==> src/rtl/addr4_reduce_ctrl_pkg.sv <==
`default_nettype none
// ============================================================================
// Module      : addr4_reduce_ctrl_pkg
// Description : Shared state encoding, slot geometry and sizing helper for
//               the four-at-a-time vector reduction controller.
// Revision    : 1.0 - initial release
// ============================================================================
package addr4_reduce_ctrl_pkg;

    // State encoding, 2 bits wide
    localparam logic [1:0] c_ST_GATHER = 2'd0;
    localparam logic [1:0] c_ST_ADD    = 2'd1;
    localparam logic [1:0] c_ST_ACC    = 2'd2;
    localparam logic [1:0] c_ST_DONE   = 2'd3;

    typedef enum logic [1:0] {
        GATHER = c_ST_GATHER,
        ADD    = c_ST_ADD,
        ACC    = c_ST_ACC,
        DONE   = c_ST_DONE
    } state_t;

    // Slot geometry of the shared adder
    localparam int         c_NUM_SLOTS = 4;
    localparam int         c_SLOT_W    = 2;
    localparam logic [1:0] c_SLOT_LAST = 2'd3;

    // Ceiling log2, never smaller than 1 so counters always have a bit
    function automatic int clog2(input int value);
        int r;
        r = 0;
        for (int i = 0; i < 31; i++) begin
            if ((1 << i) < value) begin
                r = i + 1;
            end
        end
        return (r < 1) ? 1 : r;
    endfunction

endpackage : addr4_reduce_ctrl_pkg
`default_nettype wire

==> src/rtl/addr4.sv <==
`default_nettype none
// ============================================================================
// Module      : addr4
// Description : Registered 4-input signed adder. The output is two bits wider
//               than the inputs, so the sum never overflows.
// Revision    : 1.0 - initial release
// ============================================================================
module addr4 #(
    parameter int IN_WIDTH = 32
) (
    input  logic                clk,
    input  logic                rst,
    input  logic [IN_WIDTH-1:0] i_a,
    input  logic [IN_WIDTH-1:0] i_b,
    input  logic [IN_WIDTH-1:0] i_c,
    input  logic [IN_WIDTH-1:0] i_d,
    output logic [IN_WIDTH+1:0] o_sum
);

    localparam int c_SUM_W = IN_WIDTH + 2;

    logic [c_SUM_W-1:0] w_a_ext;
    logic [c_SUM_W-1:0] w_b_ext;
    logic [c_SUM_W-1:0] w_c_ext;
    logic [c_SUM_W-1:0] w_d_ext;
    logic [c_SUM_W-1:0] w_sum;
    logic [c_SUM_W-1:0] r_sum;

    // Sign-extend every operand to the full sum width and add them
    always_comb begin
        w_a_ext = {{2{i_a[IN_WIDTH-1]}}, i_a};
        w_b_ext = {{2{i_b[IN_WIDTH-1]}}, i_b};
        w_c_ext = {{2{i_c[IN_WIDTH-1]}}, i_c};
        w_d_ext = {{2{i_d[IN_WIDTH-1]}}, i_d};
        w_sum   = w_a_ext + w_b_ext + w_c_ext + w_d_ext;
    end

    // Output register, cleared by the active-high synchronous reset
    always_ff @(posedge clk) begin
        if (rst) begin
            r_sum <= '0;
        end else begin
            r_sum <= w_sum;
        end
    end

    assign o_sum = r_sum;

endmodule : addr4
`default_nettype wire

==> src/rtl/addr4_reduce_ctrl.sv <==
`default_nettype none
// ============================================================================
// Module      : addr4_reduce_ctrl
// Description : Reduces a vector of NUM_IN signed words into one sum by
//               gathering four words at a time, pushing them through a shared
//               registered 4-input adder and accumulating the partial sums.
//               Valid/ready on both the input and the result side.
// Revision    : 1.0 - initial release
// ============================================================================
module addr4_reduce_ctrl
    import addr4_reduce_ctrl_pkg::*;
#(
    parameter int IN_WIDTH  = 32,
    parameter int NUM_IN    = 16,
    parameter int OUT_WIDTH = 36
) (
    input  logic                 clk,
    input  logic                 rst,
    input  logic [IN_WIDTH-1:0]  d_i,
    input  logic                 in_valid,
    output logic                 in_ready,
    output logic [OUT_WIDTH-1:0] d_o,
    output logic                 out_valid,
    input  logic                 out_ready
);

    localparam int               c_VEC_W    = clog2(NUM_IN + 1);
    localparam int               c_SUM_W    = IN_WIDTH + 2;
    localparam logic [c_VEC_W-1:0] c_VEC_FULL = c_VEC_W'(NUM_IN);

    state_t                r_state;
    state_t                w_state_nxt;
    logic [IN_WIDTH-1:0]   r_slot [c_NUM_SLOTS];
    logic [c_SLOT_W-1:0]   r_slot_cnt;
    logic [c_VEC_W-1:0]    r_vec_cnt;
    logic [c_VEC_W-1:0]    w_vec_inc;
    logic [OUT_WIDTH-1:0]  r_acc;

    logic                  w_in_ready;
    logic                  w_out_valid;
    logic                  w_accept;
    logic                  w_out_hs;

    logic [IN_WIDTH-1:0]   w_add_a;
    logic [IN_WIDTH-1:0]   w_add_b;
    logic [IN_WIDTH-1:0]   w_add_c;
    logic [IN_WIDTH-1:0]   w_add_d;
    logic [c_SUM_W-1:0]    w_add_sum;
    logic [OUT_WIDTH-1:0]  w_add_ext;
    logic                  w_add_rst;

    // Handshake qualifiers; outputs are forced idle while reset is asserted
    assign in_ready  = w_in_ready & rst;
    assign out_valid = w_out_valid & rst;
    assign d_o       = out_valid ? r_acc : '0;
    assign w_accept  = in_valid & in_ready;
    assign w_out_hs  = out_valid & out_ready;
    assign w_vec_inc = r_vec_cnt + 1'b1;

    // State register
    always_ff @(posedge clk) begin
        if (!rst) begin
            r_state <= GATHER;
        end else begin
            r_state <= w_state_nxt;
        end
    end

    // Next-state and handshake output decode
    always_comb begin
        w_state_nxt = r_state;
        w_in_ready  = 1'b0;
        w_out_valid = 1'b0;
        case (r_state)
            GATHER: begin
                w_in_ready = 1'b1;
                // Launch the adder once four slots are filled or the vector ends
                if (in_valid && ((r_slot_cnt == c_SLOT_LAST) || (w_vec_inc == c_VEC_FULL))) begin
                    w_state_nxt = ADD;
                end
            end
            ADD: begin
                w_state_nxt = ACC;
            end
            ACC: begin
                w_state_nxt = (r_vec_cnt == c_VEC_FULL) ? DONE : GATHER;
            end
            DONE: begin
                w_out_valid = 1'b1;
                if (out_ready) begin
                    w_state_nxt = GATHER;
                end
            end
            default: begin
                w_state_nxt = GATHER;
            end
        endcase
    end

    // Slot capture during GATHER; slots empty out once the adder has sampled them
    always_ff @(posedge clk) begin
        if (!rst) begin
            for (int i = 0; i < c_NUM_SLOTS; i++) begin
                r_slot[i] <= '0;
            end
            r_slot_cnt <= '0;
        end else if (r_state == ADD) begin
            for (int i = 0; i < c_NUM_SLOTS; i++) begin
                r_slot[i] <= '0;
            end
            r_slot_cnt <= '0;
        end else if (w_accept) begin
            r_slot[r_slot_cnt] <= d_i;
            r_slot_cnt         <= r_slot_cnt + 1'b1;
        end
    end

    // Words accepted so far in the current vector
    always_ff @(posedge clk) begin
        if (!rst) begin
            r_vec_cnt <= '0;
        end else if (w_accept) begin
            r_vec_cnt <= w_vec_inc;
        end else if (w_out_hs) begin
            r_vec_cnt <= '0;
        end
    end

    // Adder operands come only from the slots and are zero outside ADD,
    // so unfilled slots of a short final group contribute nothing
    always_comb begin
        w_add_a = '0;
        w_add_b = '0;
        w_add_c = '0;
        w_add_d = '0;
        if (r_state == ADD) begin
            w_add_a = r_slot[0];
            w_add_b = r_slot[1];
            w_add_c = r_slot[2];
            w_add_d = r_slot[3];
        end
    end

    assign w_add_rst = ~rst;

    addr4 #(
        .IN_WIDTH (IN_WIDTH)
    ) u_addr4 (
        .clk   (clk),
        .rst   (w_add_rst),
        .i_a   (w_add_a),
        .i_b   (w_add_b),
        .i_c   (w_add_c),
        .i_d   (w_add_d),
        .o_sum (w_add_sum)
    );

    // Sign-extend (or wrap) the group sum to the accumulator width
    assign w_add_ext = OUT_WIDTH'($signed(w_add_sum));

    // Accumulate one group sum per ACC; the result clears once consumed
    always_ff @(posedge clk) begin
        if (!rst) begin
            r_acc <= '0;
        end else if (r_state == ACC) begin
            r_acc <= r_acc + w_add_ext;
        end else if (w_out_hs) begin
            r_acc <= '0;
        end
    end

endmodule : addr4_reduce_ctrl
`default_nettype wire

==> config.mk <==
export PLATFORM = ihp-sg13g2
export DESIGN_NAME = addr4_reduce_ctrl
export DESIGN_NICKNAME = d
export VERILOG_FILES = /design/src/rtl/addr4_reduce_ctrl_pkg.sv /design/src/rtl/addr4.sv /design/src/rtl/addr4_reduce_ctrl.sv
export SDC_FILE = /design/constraint.sdc
export NUM_CORES = 1
export LEC_CHECK = 0
export BUFFER_PORTS_ARGS = -buffer_cell sg13g2_buf_4
export CORE_ASPECT_RATIO = 1.4
export CORE_MARGIN = 25
export CORE_UTILIZATION = 29
export CTS_CLUSTER_DIAMETER = 200
export DETAILED_ROUTE_END_ITERATION = 16
export PLACE_DENSITY = 0.47
export SLEW_MARGIN = 20
export SYNTH_ARGS = -nofsm -noshare
export SYNTH_HDL_FRONTEND = slang
export SYNTH_SLANG_ARGS = --single-unit
==> constraint.sdc <==
create_clock -name clk -period 6.3 [get_ports clk]
set_input_delay 0.63 -clock clk [delete_from_list [all_inputs] [get_ports clk]]
set_output_delay 0.63 -clock clk [all_outputs]
set_load 0.02 [all_outputs]
==> out/metrics.json, run 1 <==
{
  "cts_hold_buf": {"value": 0},
  "mappedNetlistArea": {"value": 30700, "unit": "µm²"},
  "detail_route.iter0.violations": {"value": 721},
  "worstMarginPinSlew": {"value": 0.602, "unit": "ns"},
  "layout.cells.most_common": {"value": "nand2_1"},
  "routedWlPerCell": {"value": 24.7, "unit": "µm"},
  "routed_wl": {"value": 62600, "unit": "µm"},
  "fanout_violations": {"value": 0},
  "grt_max_degree": {"value": 9},
  "antenna_found_initial": {"value": 0},
  "synth.yosys.warnings": {"value": 1},
  "cts_post_setup_buffers_inserted": {"value": 0},
  "floorplan.initialDensity": {"value": 29.3, "unit": "%"},
  "grt.total_usage": {"value": 5.68, "unit": "%"},
  "cell_internal_pwr": {"value": 2.68, "unit": "mW"},
  "syn-instance-count": {"value": 2402},
  "total_switching_power": {"value": 605, "unit": "µW"},
  "wire_length_the_detailed_router_placed_on_metal2": {"value": 34600, "unit": "µm"},
  "category_of_the_most_critical_setup_path": {"value": "flop to flop"},
  "antennaDiodeCount": {"value": 0},
  "max_clock_freq": {"value": 232, "unit": "MHz"},
  "reg2reg_depth": {"value": 21},
  "core_area": {"value": 105000, "unit": "µm²"},
  "seq_power_share": {"value": 56.7, "unit": "%"},
  "number_of_global_route_vias_before_repair": {"value": 15000},
  "timing.slew.headroom": {"value": 76.0, "unit": "%"},
  "die_height": {"value": 435, "unit": "µm"},
  "final-instance-count-excl-fill": {"value": 2535},
  "cap_viol_max_count": {"value": 0},
  "pre_cts_slack": {"value": 1.91, "unit": "ns"},
  "tap-cell-count": {"value": 0},
  "finalNetCount": {"value": 2570},
  "cts_buffers": {"value": 31},
  "post_drt_via_cell_ratio": {"value": 6.01},
  "cts_buffer_depth": {"value": 3},
  "grt_total_ovfl": {"value": 0},
  "worst_setup_hold_path_clk_slew": {"value": 0.03, "unit": "ns"},
  "io_buf_count": {"value": 73},
  "drtPass1Iterations": {"value": 5},
  "netSwitchingFraction": {"value": 18.4, "unit": "%"},
  "min_period": {"value": 4.32, "unit": "ns"},
  "timing_max_transition_violations_final": {"value": 0},
  "launching_element_type_of_the_critical_path": {"value": "flop"},
  "cellPowerDensity": {"value": 99.4, "unit": "nW/µm²"},
  "min-delay-path-class": {"value": "flop to flop"},
  "seq_area_frac_synth": {"value": 33.0, "unit": "%"},
  "worst_clock_skew": {"value": 0.0101, "unit": "ns"},
  "drive_gt1_share": {"value": 4.73, "unit": "%"},
  "post-place-cells": {"value": 2501},
  "power.share.combinational": {"value": 7.2, "unit": "%"},
  "cts.repair.resized": {"value": 0},
  "power_leakage": {"value": 4570, "unit": "nW"},
  "design.portCount": {"value": 74},
  "synth_area_per_cell": {"value": 12.8, "unit": "µm²"},
  "setup_viol": {"value": 0},
  "clk_root_buffer_cell": {"value": "buf_16"},
  "post-route-period-util": {"value": 68.5, "unit": "%"},
  "syn_to_final_growth": {"value": 7.88, "unit": "%"},
  "dr_wl_metal4": {"value": 1450, "unit": "µm"},
  "ys_types": {"value": 34},
  "crit_fanout": {"value": 8},
  "dp.final_hpwl": {"value": 50800, "unit": "µm"},
  "finalHoldViolations": {"value": 0},
  "critical_path_arrival": {"value": 4.46, "unit": "ns"},
  "rsz_0062_raised_after_global_routing": {"value": "no"},
  "whs_path_depth": {"value": 2},
  "globalplace.congestion": {"value": 0.466},
  "num-fill-cells": {"value": 7166},
  "status": {"value": "finished clean"},
  "die_w": {"value": 325, "unit": "µm"},
  "antenna_left": {"value": 0},
  "route.detailed.drc": {"value": 0},
  "top_library_cells_by_usage_in_the_layout_fill_and_taps_aside": {"value": "339 x nand2_1, 288 x o21ai_1, 207 x dfrbpq_1, 207 x tiehi, 194 x nor2_1"},
  "dr_total_vias": {"value": 15200},
  "htree_levels": {"value": 2},
  "critPathCaptureType": {"value": "flop"},
  "metal3_wl": {"value": 26600, "unit": "µm"},
  "fp-row-count": {"value": 101},
  "clock_tree_from_tritoncts": {"value": "built"},
  "floorplan.die_area": {"value": 141000, "unit": "µm²"},
  "required": {"value": 6.44, "unit": "ns"},
  "post-route-worst-setup-slack": {"value": 1.98, "unit": "ns"},
  "grt_pass1_wl": {"value": 97400, "unit": "µm"},
  "worstSkewPairLatency": {"value": 0.27, "unit": "ns"},
  "synth_seq_cells": {"value": 207},
  "clock_power_share": {"value": 36.1, "unit": "%"},
  "totalNegativeSetupSlack": {"value": 0, "unit": "ns"},
  "holdWs": {"value": 0.291, "unit": "ns"},
  "numClockSinks": {"value": 207},
  "vdd_drop_max": {"value": 3.13, "unit": "mV"}
}
-- final timing paths --
kind         slack [ns]                end           from
min                0.29      r_slot[0][11]  r_slot[0][11]
max                1.98  u_addr4.o_sum[28]     r_state[0]
min reg2reg        0.29      r_slot[0][11]  r_slot[0][11]
max reg2reg        1.98  u_addr4.o_sum[28]     r_state[0]
-- final cells by class --
class	instances	area [µm²]	area share (%)
clock buffer	33	1500	4.52
tie	207	1500	4.54
sequential	207	10100	30.6
inverter	94	512	1.55
multi-input combinational	1783	17400	52.5
clock inverter	1	5.44	0.0164
timing repair buffer	210	2050	6.20
-- cells in the mapped netlist (all sizes together) --
master | number | area (µm²)
a21o | 51 | 648
a21oi | 143 | 1330
a221oi | 34 | 494
a22oi | 50 | 542
and2 | 108 | 980
and3 | 21 | 267
and4 | 5 | 72.6
buf | 317 | 2630
dfrbpq | 207 | 10100
inv | 94 | 512
mux2 | 17 | 308
nand2 | 339 | 2460
nand2b | 25 | 227
nand3 | 103 | 934
nand3b | 23 | 292
nand4 | 28 | 305
nor2 | 196 | 1430
nor2b | 21 | 191
nor3 | 53 | 510
nor4 | 17 | 207
o21ai | 288 | 2610
or2 | 34 | 308
or3 | 13 | 165
or4 | 8 | 116
tiehi | 1 | 7.26
xnor2 | 146 | 2120
xor2 | 60 | 871
-- cells by family (layout without fill, tap and decap cells) --
family                 after synthesis  in the layout  synth area share, %
buffers and inverters              411            338                 10.3
AND/OR/NAND/NOR                    994            994                 27.6
flip-flops                         207            207                 33.0
other                                1            207               0.0237
AO/OA/AOI/OAI                      566            566                 18.3
XOR/XNOR                           206            206                 9.75
multiplexers                        17             17                 1.01
-- per-stage QoR --
step	util, %	power [mW]	cell area [µm²]
2_1_floorplan	-	2.06	32200
4_1_cts	31.6	3.32	33100
3_5_place_dp	30.2	2.12	31600
5_1_grt	31.6	3.40	33100
6_report	31.6	3.29	33100
3_3_place_gp	30.2	2.11	31600
-- power by group through the flow --
stage | Sequential (mW) | Clock [mW] | Combinational [mW]
2_1_floorplan | 1.85 | 0 | 0.211
3_3_place_gp | 1.88 | 0 | 0.234
3_5_place_dp | 1.88 | 0 | 0.237
4_1_cts | 1.86 | 1.22 | 0.238
5_1_grt | 1.87 | 1.26 | 0.268
6_report | 1.87 | 1.19 | 0.237
-- state kept, by name (all words and copies together) (netlist names) --
name           flops
r_acc             36
r_slot           128
r_slot_cnt         2
r_state            2
r_vec_cnt          5
u_addr4.o_sum     34
-- layer usage --
metal	global-route usage, %	vias up	share of wire [%]
Metal1	-	8151	-
Metal2	14.5	6815	55
Metal3	8.78	279	42
Metal4	0.0327	0	2.3
Metal5	0	-	0
-- worst max-delay path: stages, from the launching register on --
cell and delay, ns:
dfrbpq_1 0.25, nor2b_1 0.39, nand3_1 0.33, nor2_2 0.21, a21o_1 0.24, buf_1 0.20
a21o_1 0.14, nand4_1 0.20, and2_1 0.17, a221oi_1 0.19, o21ai_1 0.09, a22oi_1 0.24
a221oi_1 0.21, nor4_2 0.25, nor4_1 0.10, or4_1 0.30, a21oi_2 0.17, a21oi_1 0.10
o21ai_1 0.15, a21oi_1 0.12, xor2_1 0.12, nor2_2 0.05
No activity file was read; power rests on OpenSTA's default activity.
==> inputs of run 2 (changes only) <==
- ABC_AREA: unset -> 1
- PLACE_DENSITY: 0.47 -> 0.49
- clock period: 6.3 -> 3.7 ns (I/O delays scaled with it)
==> out/metrics.json, run 2 <==
{
  "status": {"value": "finished with violations"},
  "failed_checks": {"value": "negative setup slack"},
  "grt_use_metal4": {"value": 0.0990, "unit": "%", "change": "+0.066 points"},
  "synth.top_cell.area_share": {"value": 39.6, "unit": "%", "change": "+6.5 points"},
  "launching_element_type_of_the_critical_path": {"value": "flop"},
  "min_period": {"value": 4.04, "unit": "ns", "change": "-0.275 ns"},
  "core_area": {"value": 87100, "unit": "µm²", "change": "-17%"},
  "timing.slew.headroom": {"value": 84.3, "unit": "%", "change": "+8.3 points"},
  "required": {"value": 3.83, "unit": "ns", "change": "-2.61 ns"},
  "cts_hold_buf": {"value": 0, "change": "unchanged"},
  "fp-row-count": {"value": 92, "change": "-8.9%"},
  "grt_total_ovfl": {"value": 0, "change": "unchanged"},
  "ys_types": {"value": 37, "change": "+8.8%"},
  "num-fill-cells": {"value": 5818, "change": "-19%"},
  "synth.top_cells.by_count": {"value": "503 x nand2_1, 271 x inv_1, 207 x dfrbpq_1"},
  "cpPeakStageDelay": {"value": 0.20, "unit": "ns", "change": "-0.19 ns"},
  "routed_wl": {"value": 54500, "unit": "µm", "change": "-13%"},
  "post-place-cells": {"value": 2492, "change": "-0.36%"},
  "synth_seq_cells": {"value": 207, "change": "unchanged"},
  "detail_route.iter0.violations": {"value": 463, "change": "-36%"},
  "post_drt_via_cell_ratio": {"value": 5.13, "change": "-15%"},
  "dominantRegCellSynth": {"value": "dfrbpq_1"},
  "grt_util_metal3": {"value": 9.25, "unit": "%", "change": "+0.47 points"},
  "crit_fanout": {"value": 3, "change": "-5"},
  "max_clock_freq": {"value": 247, "unit": "MHz", "change": "+6.8%"},
  "cell_type_of_the_slowest_stage_on_the_worst_timing_path": {"value": "dfrbpq_2"},
  "totalNegativeSetupSlack": {"value": -0.994, "unit": "ns", "change": "-0.994 ns"},
  "antennaDiodeCount": {"value": 0, "change": "unchanged"},
  "top_library_cells_by_usage_in_the_layout_fill_and_taps_aside": {"value": "456 x nand2_1, 411 x buf_1, 269 x inv_1, 207 x tiehi, 203 x dfrbpq_1"},
  "syn_to_final_growth": {"value": 26.6, "unit": "%"},
  "cap_viol_max_count": {"value": 0, "change": "unchanged"},
  "category_of_the_most_critical_setup_path": {"value": "flop to flop"},
  "critPathCaptureType": {"value": "flop"},
  "routedWlPerCell": {"value": 20.0, "unit": "µm", "change": "-19%"},
  "design.portCount": {"value": 74, "change": "unchanged"},
  "grt.total_usage": {"value": 5.72, "unit": "%", "change": "+0.049 points"},
  "min-delay-path-class": {"value": "flop to flop"},
  "tap-cell-count": {"value": 0, "change": "unchanged"},
  "cts_buffer_depth": {"value": 3, "change": "unchanged"},
  "floorplan.die_area": {"value": 121000, "unit": "µm²", "change": "-14%"},
  "post_synth_main_area_contributors": {"value": "dfrbpq_1 40%, nand2_1 14%, o21ai_1 5.9%"},
  "crit-reg2reg-capture": {"value": "r_acc[15]"},
  "finalNetCount": {"value": 2761, "change": "+7.4%"},
  "finalHoldViolations": {"value": 0, "change": "unchanged"},
  "post-route-worst-setup-slack": {"value": -0.341, "unit": "ns", "change": "-2.32 ns"},
  "clock_tree_from_tritoncts": {"value": "built"},
  "multiInputGateArea": {"value": 13400, "unit": "µm²", "change": "-23%"},
  "grt_pass1_wl": {"value": 83500, "unit": "µm", "change": "-14%"},
  "layout.cells.most_common": {"value": "nand2_1"},
  "cts_buffers": {"value": 31, "change": "unchanged"},
  "r2r_setup_slack": {"value": -0.34, "unit": "ns", "change": "-2.32 ns"},
  "worst_hold_path.endpoint": {"value": "r_slot[3][13]"},
  "antenna_found_initial": {"value": 0, "change": "unchanged"},
  "synth_area_leader_cell": {"value": "dfrbpq_1"},
  "final-instance-count-excl-fill": {"value": 2726, "change": "+7.5%"},
  "busiest_layer": {"value": "Metal2"},
  "seq_area_frac_synth": {"value": 39.6, "unit": "%", "change": "+6.5 points"},
  "metal2_usage": {"value": 14.0, "unit": "%", "change": "-0.47 points"},
  "mappedNetlistArea": {"value": 25600, "unit": "µm²", "change": "-17%"},
  "cellPowerDensity": {"value": 163, "unit": "nW/µm²", "change": "+64%"},
  "critical_path_arrival": {"value": 4.17, "unit": "ns", "change": "-0.29 ns"},
  "die_height": {"value": 402, "unit": "µm", "change": "-7.6%"},
  "floorplan.initialDensity": {"value": 29.4, "unit": "%", "change": "+0.075 points"},
  "regMostFlops": {"value": "r_slot"},
  "worstSkewPairLatency": {"value": 0.26, "unit": "ns", "change": "about the same"},
  "syn-instance-count": {"value": 2062, "change": "-14%"},
  "synthMostInstantiatedCell": {"value": "nand2_1"},
  "reg2reg_depth": {"value": 48, "change": "+130%"},
  "whs_path_depth": {"value": 2, "change": "unchanged"},
  "synth_area_per_cell": {"value": 12.4, "unit": "µm²", "change": "-2.7%"},
  "drtPass1Iterations": {"value": 5, "change": "unchanged"},
  "r2r-start": {"value": "r_acc[1]"},
  "rsz_0062_raised_after_global_routing": {"value": "yes"},
  "grt_max_degree": {"value": 9, "change": "unchanged"},
  "htree_levels": {"value": 2, "change": "unchanged"},
  "synth.yosys.warnings": {"value": 1, "change": "unchanged"},
  "clk_root_buffer_cell": {"value": "buf_16"},
  "timing_max_transition_violations_final": {"value": 0, "change": "unchanged"},
  "critical_path_s_most_frequent_cell": {"value": "buf_1"},
  "route.detailed.drc": {"value": 0, "change": "unchanged"},
  "seq_area": {"value": 10100, "unit": "µm²", "change": "about the same"},
  "min-delay-start": {"value": "r_slot[3][13]"},
  "post-route-period-util": {"value": 109, "unit": "%", "change": "+41 points"},
  "dp.final_hpwl": {"value": 41800, "unit": "µm", "change": "-18%"},
  "worstMarginPinSlew": {"value": 0.393, "unit": "ns", "change": "-0.209 ns"},
  "numClockSinks": {"value": 207, "change": "unchanged"},
  "power_leakage": {"value": 3540, "unit": "nW", "change": "-23%"},
  "globalplace.congestion": {"value": 0.498, "change": "+7.0%"},
  "worst_clock_skew": {"value": 0.0109, "unit": "ns", "change": "+0.000823 ns"},
  "dr_total_vias": {"value": 14000, "change": "-8.3%"},
  "worst_setup_hold_path_clk_slew": {"value": 0.03, "unit": "ns", "change": "about the same"},
  "setup_viol": {"value": 7, "change": "+7"},
  "fanout_violations": {"value": 0, "change": "unchanged"},
  "flip_flop_count_of_the_largest_register_after_layout": {"value": 128, "change": "unchanged"},
  "die_w": {"value": 301, "unit": "µm", "change": "-7.3%"},
  "drive_gt1_share": {"value": 11.2, "unit": "%", "change": "+6.5 points"},
  "io_buf_count": {"value": 73, "change": "unchanged"},
  "number_of_global_route_vias_before_repair": {"value": 13900, "change": "-7.6%"},
  "vdd_drop_max": {"value": 3.46, "unit": "mV", "change": "+11%"},
  "antenna_left": {"value": 0, "change": "unchanged"}
}
## run 2: per-layer routing
layer	up-vias	routed length (µm)
Metal5	-	0
Metal2	5994	29900
Metal1	7764	-
Metal3	217	23300
Metal4	0	1360
## run 2: critical path: cells and delay by family (launching register included)
| family | cells | cell delay, ns |
|---|---|---|
| simple gates | 18 | 1.58 |
| buf+inv | 27 | 1.87 |
| flops | 1 | 0.20 |
| xor+xnor | 1 | 0.12 |
| compound gates | 2 | 0.16 |
## run 2: area by class of cell
type                    instances  area share, %
tie cells                     207           4.63
clock inverters                 1         0.0168
multi-input cells            1496           41.4
inverters                     277           4.74
clock buffers                  33           4.61
flip-flops and latches        207           31.3
repair buffers                505           13.3
## run 2: cells by family (layout without fill, tap and decap cells)
family / count (synthesis) / in the layout / synth area share, %
AOI/OAI and AO/OA: 329 / 329 / 11.8
other: 1 / 207 / 0.0283
xor gates and xnor gates: 66 / 66 / 3.74
and+or+nand+nor: 1101 / 1101 / 35.9
buffers and inverters: 358 / 816 / 8.99
DFF: 207 / 207 / 39.6
## run 2: what timing repair did
item	in CTS	in global routing
gates cloned	0	0
hold endpoints to repair	0	0
setup endpoints to repair	7	22
resized for setup	8	84
pin swaps	14	64
setup buffers	96	130
## run 2: through the flow
step	area, µm²	total power, mW	hold slack, ns	setup WS (ns)	util (%)
after floorplan	27100	3.26	0.266	0.239	-
after global placement	29100	3.33	0.277	-0.0291	33.4
after detailed placement	29100	3.33	0.281	-0.0729	33.4
after CTS	31400	5.33	0.265	-0.000586	36.0
after global routing	32400	5.44	0.264	-0.624	37.2
final	32400	5.29	0.288	-0.341	37.2
## run 2: where the power goes
group	internal, mW	switching, mW
logic	0.0546	0.125
registers	3.10	0.0232
clock network	1.30	0.685
total	4.45	0.834
## run 2: how the worst max path moves through the flow
stage                                   end        from
after detailed placement          r_acc[35]    r_acc[1]
final                             r_acc[15]    r_acc[1]
after CTS                         r_acc[33]    r_acc[1]
after global placement    u_addr4.o_sum[33]  r_state[1]
after global routing              r_acc[15]    r_acc[1]
after floorplan           u_addr4.o_sum[33]  r_state[0]
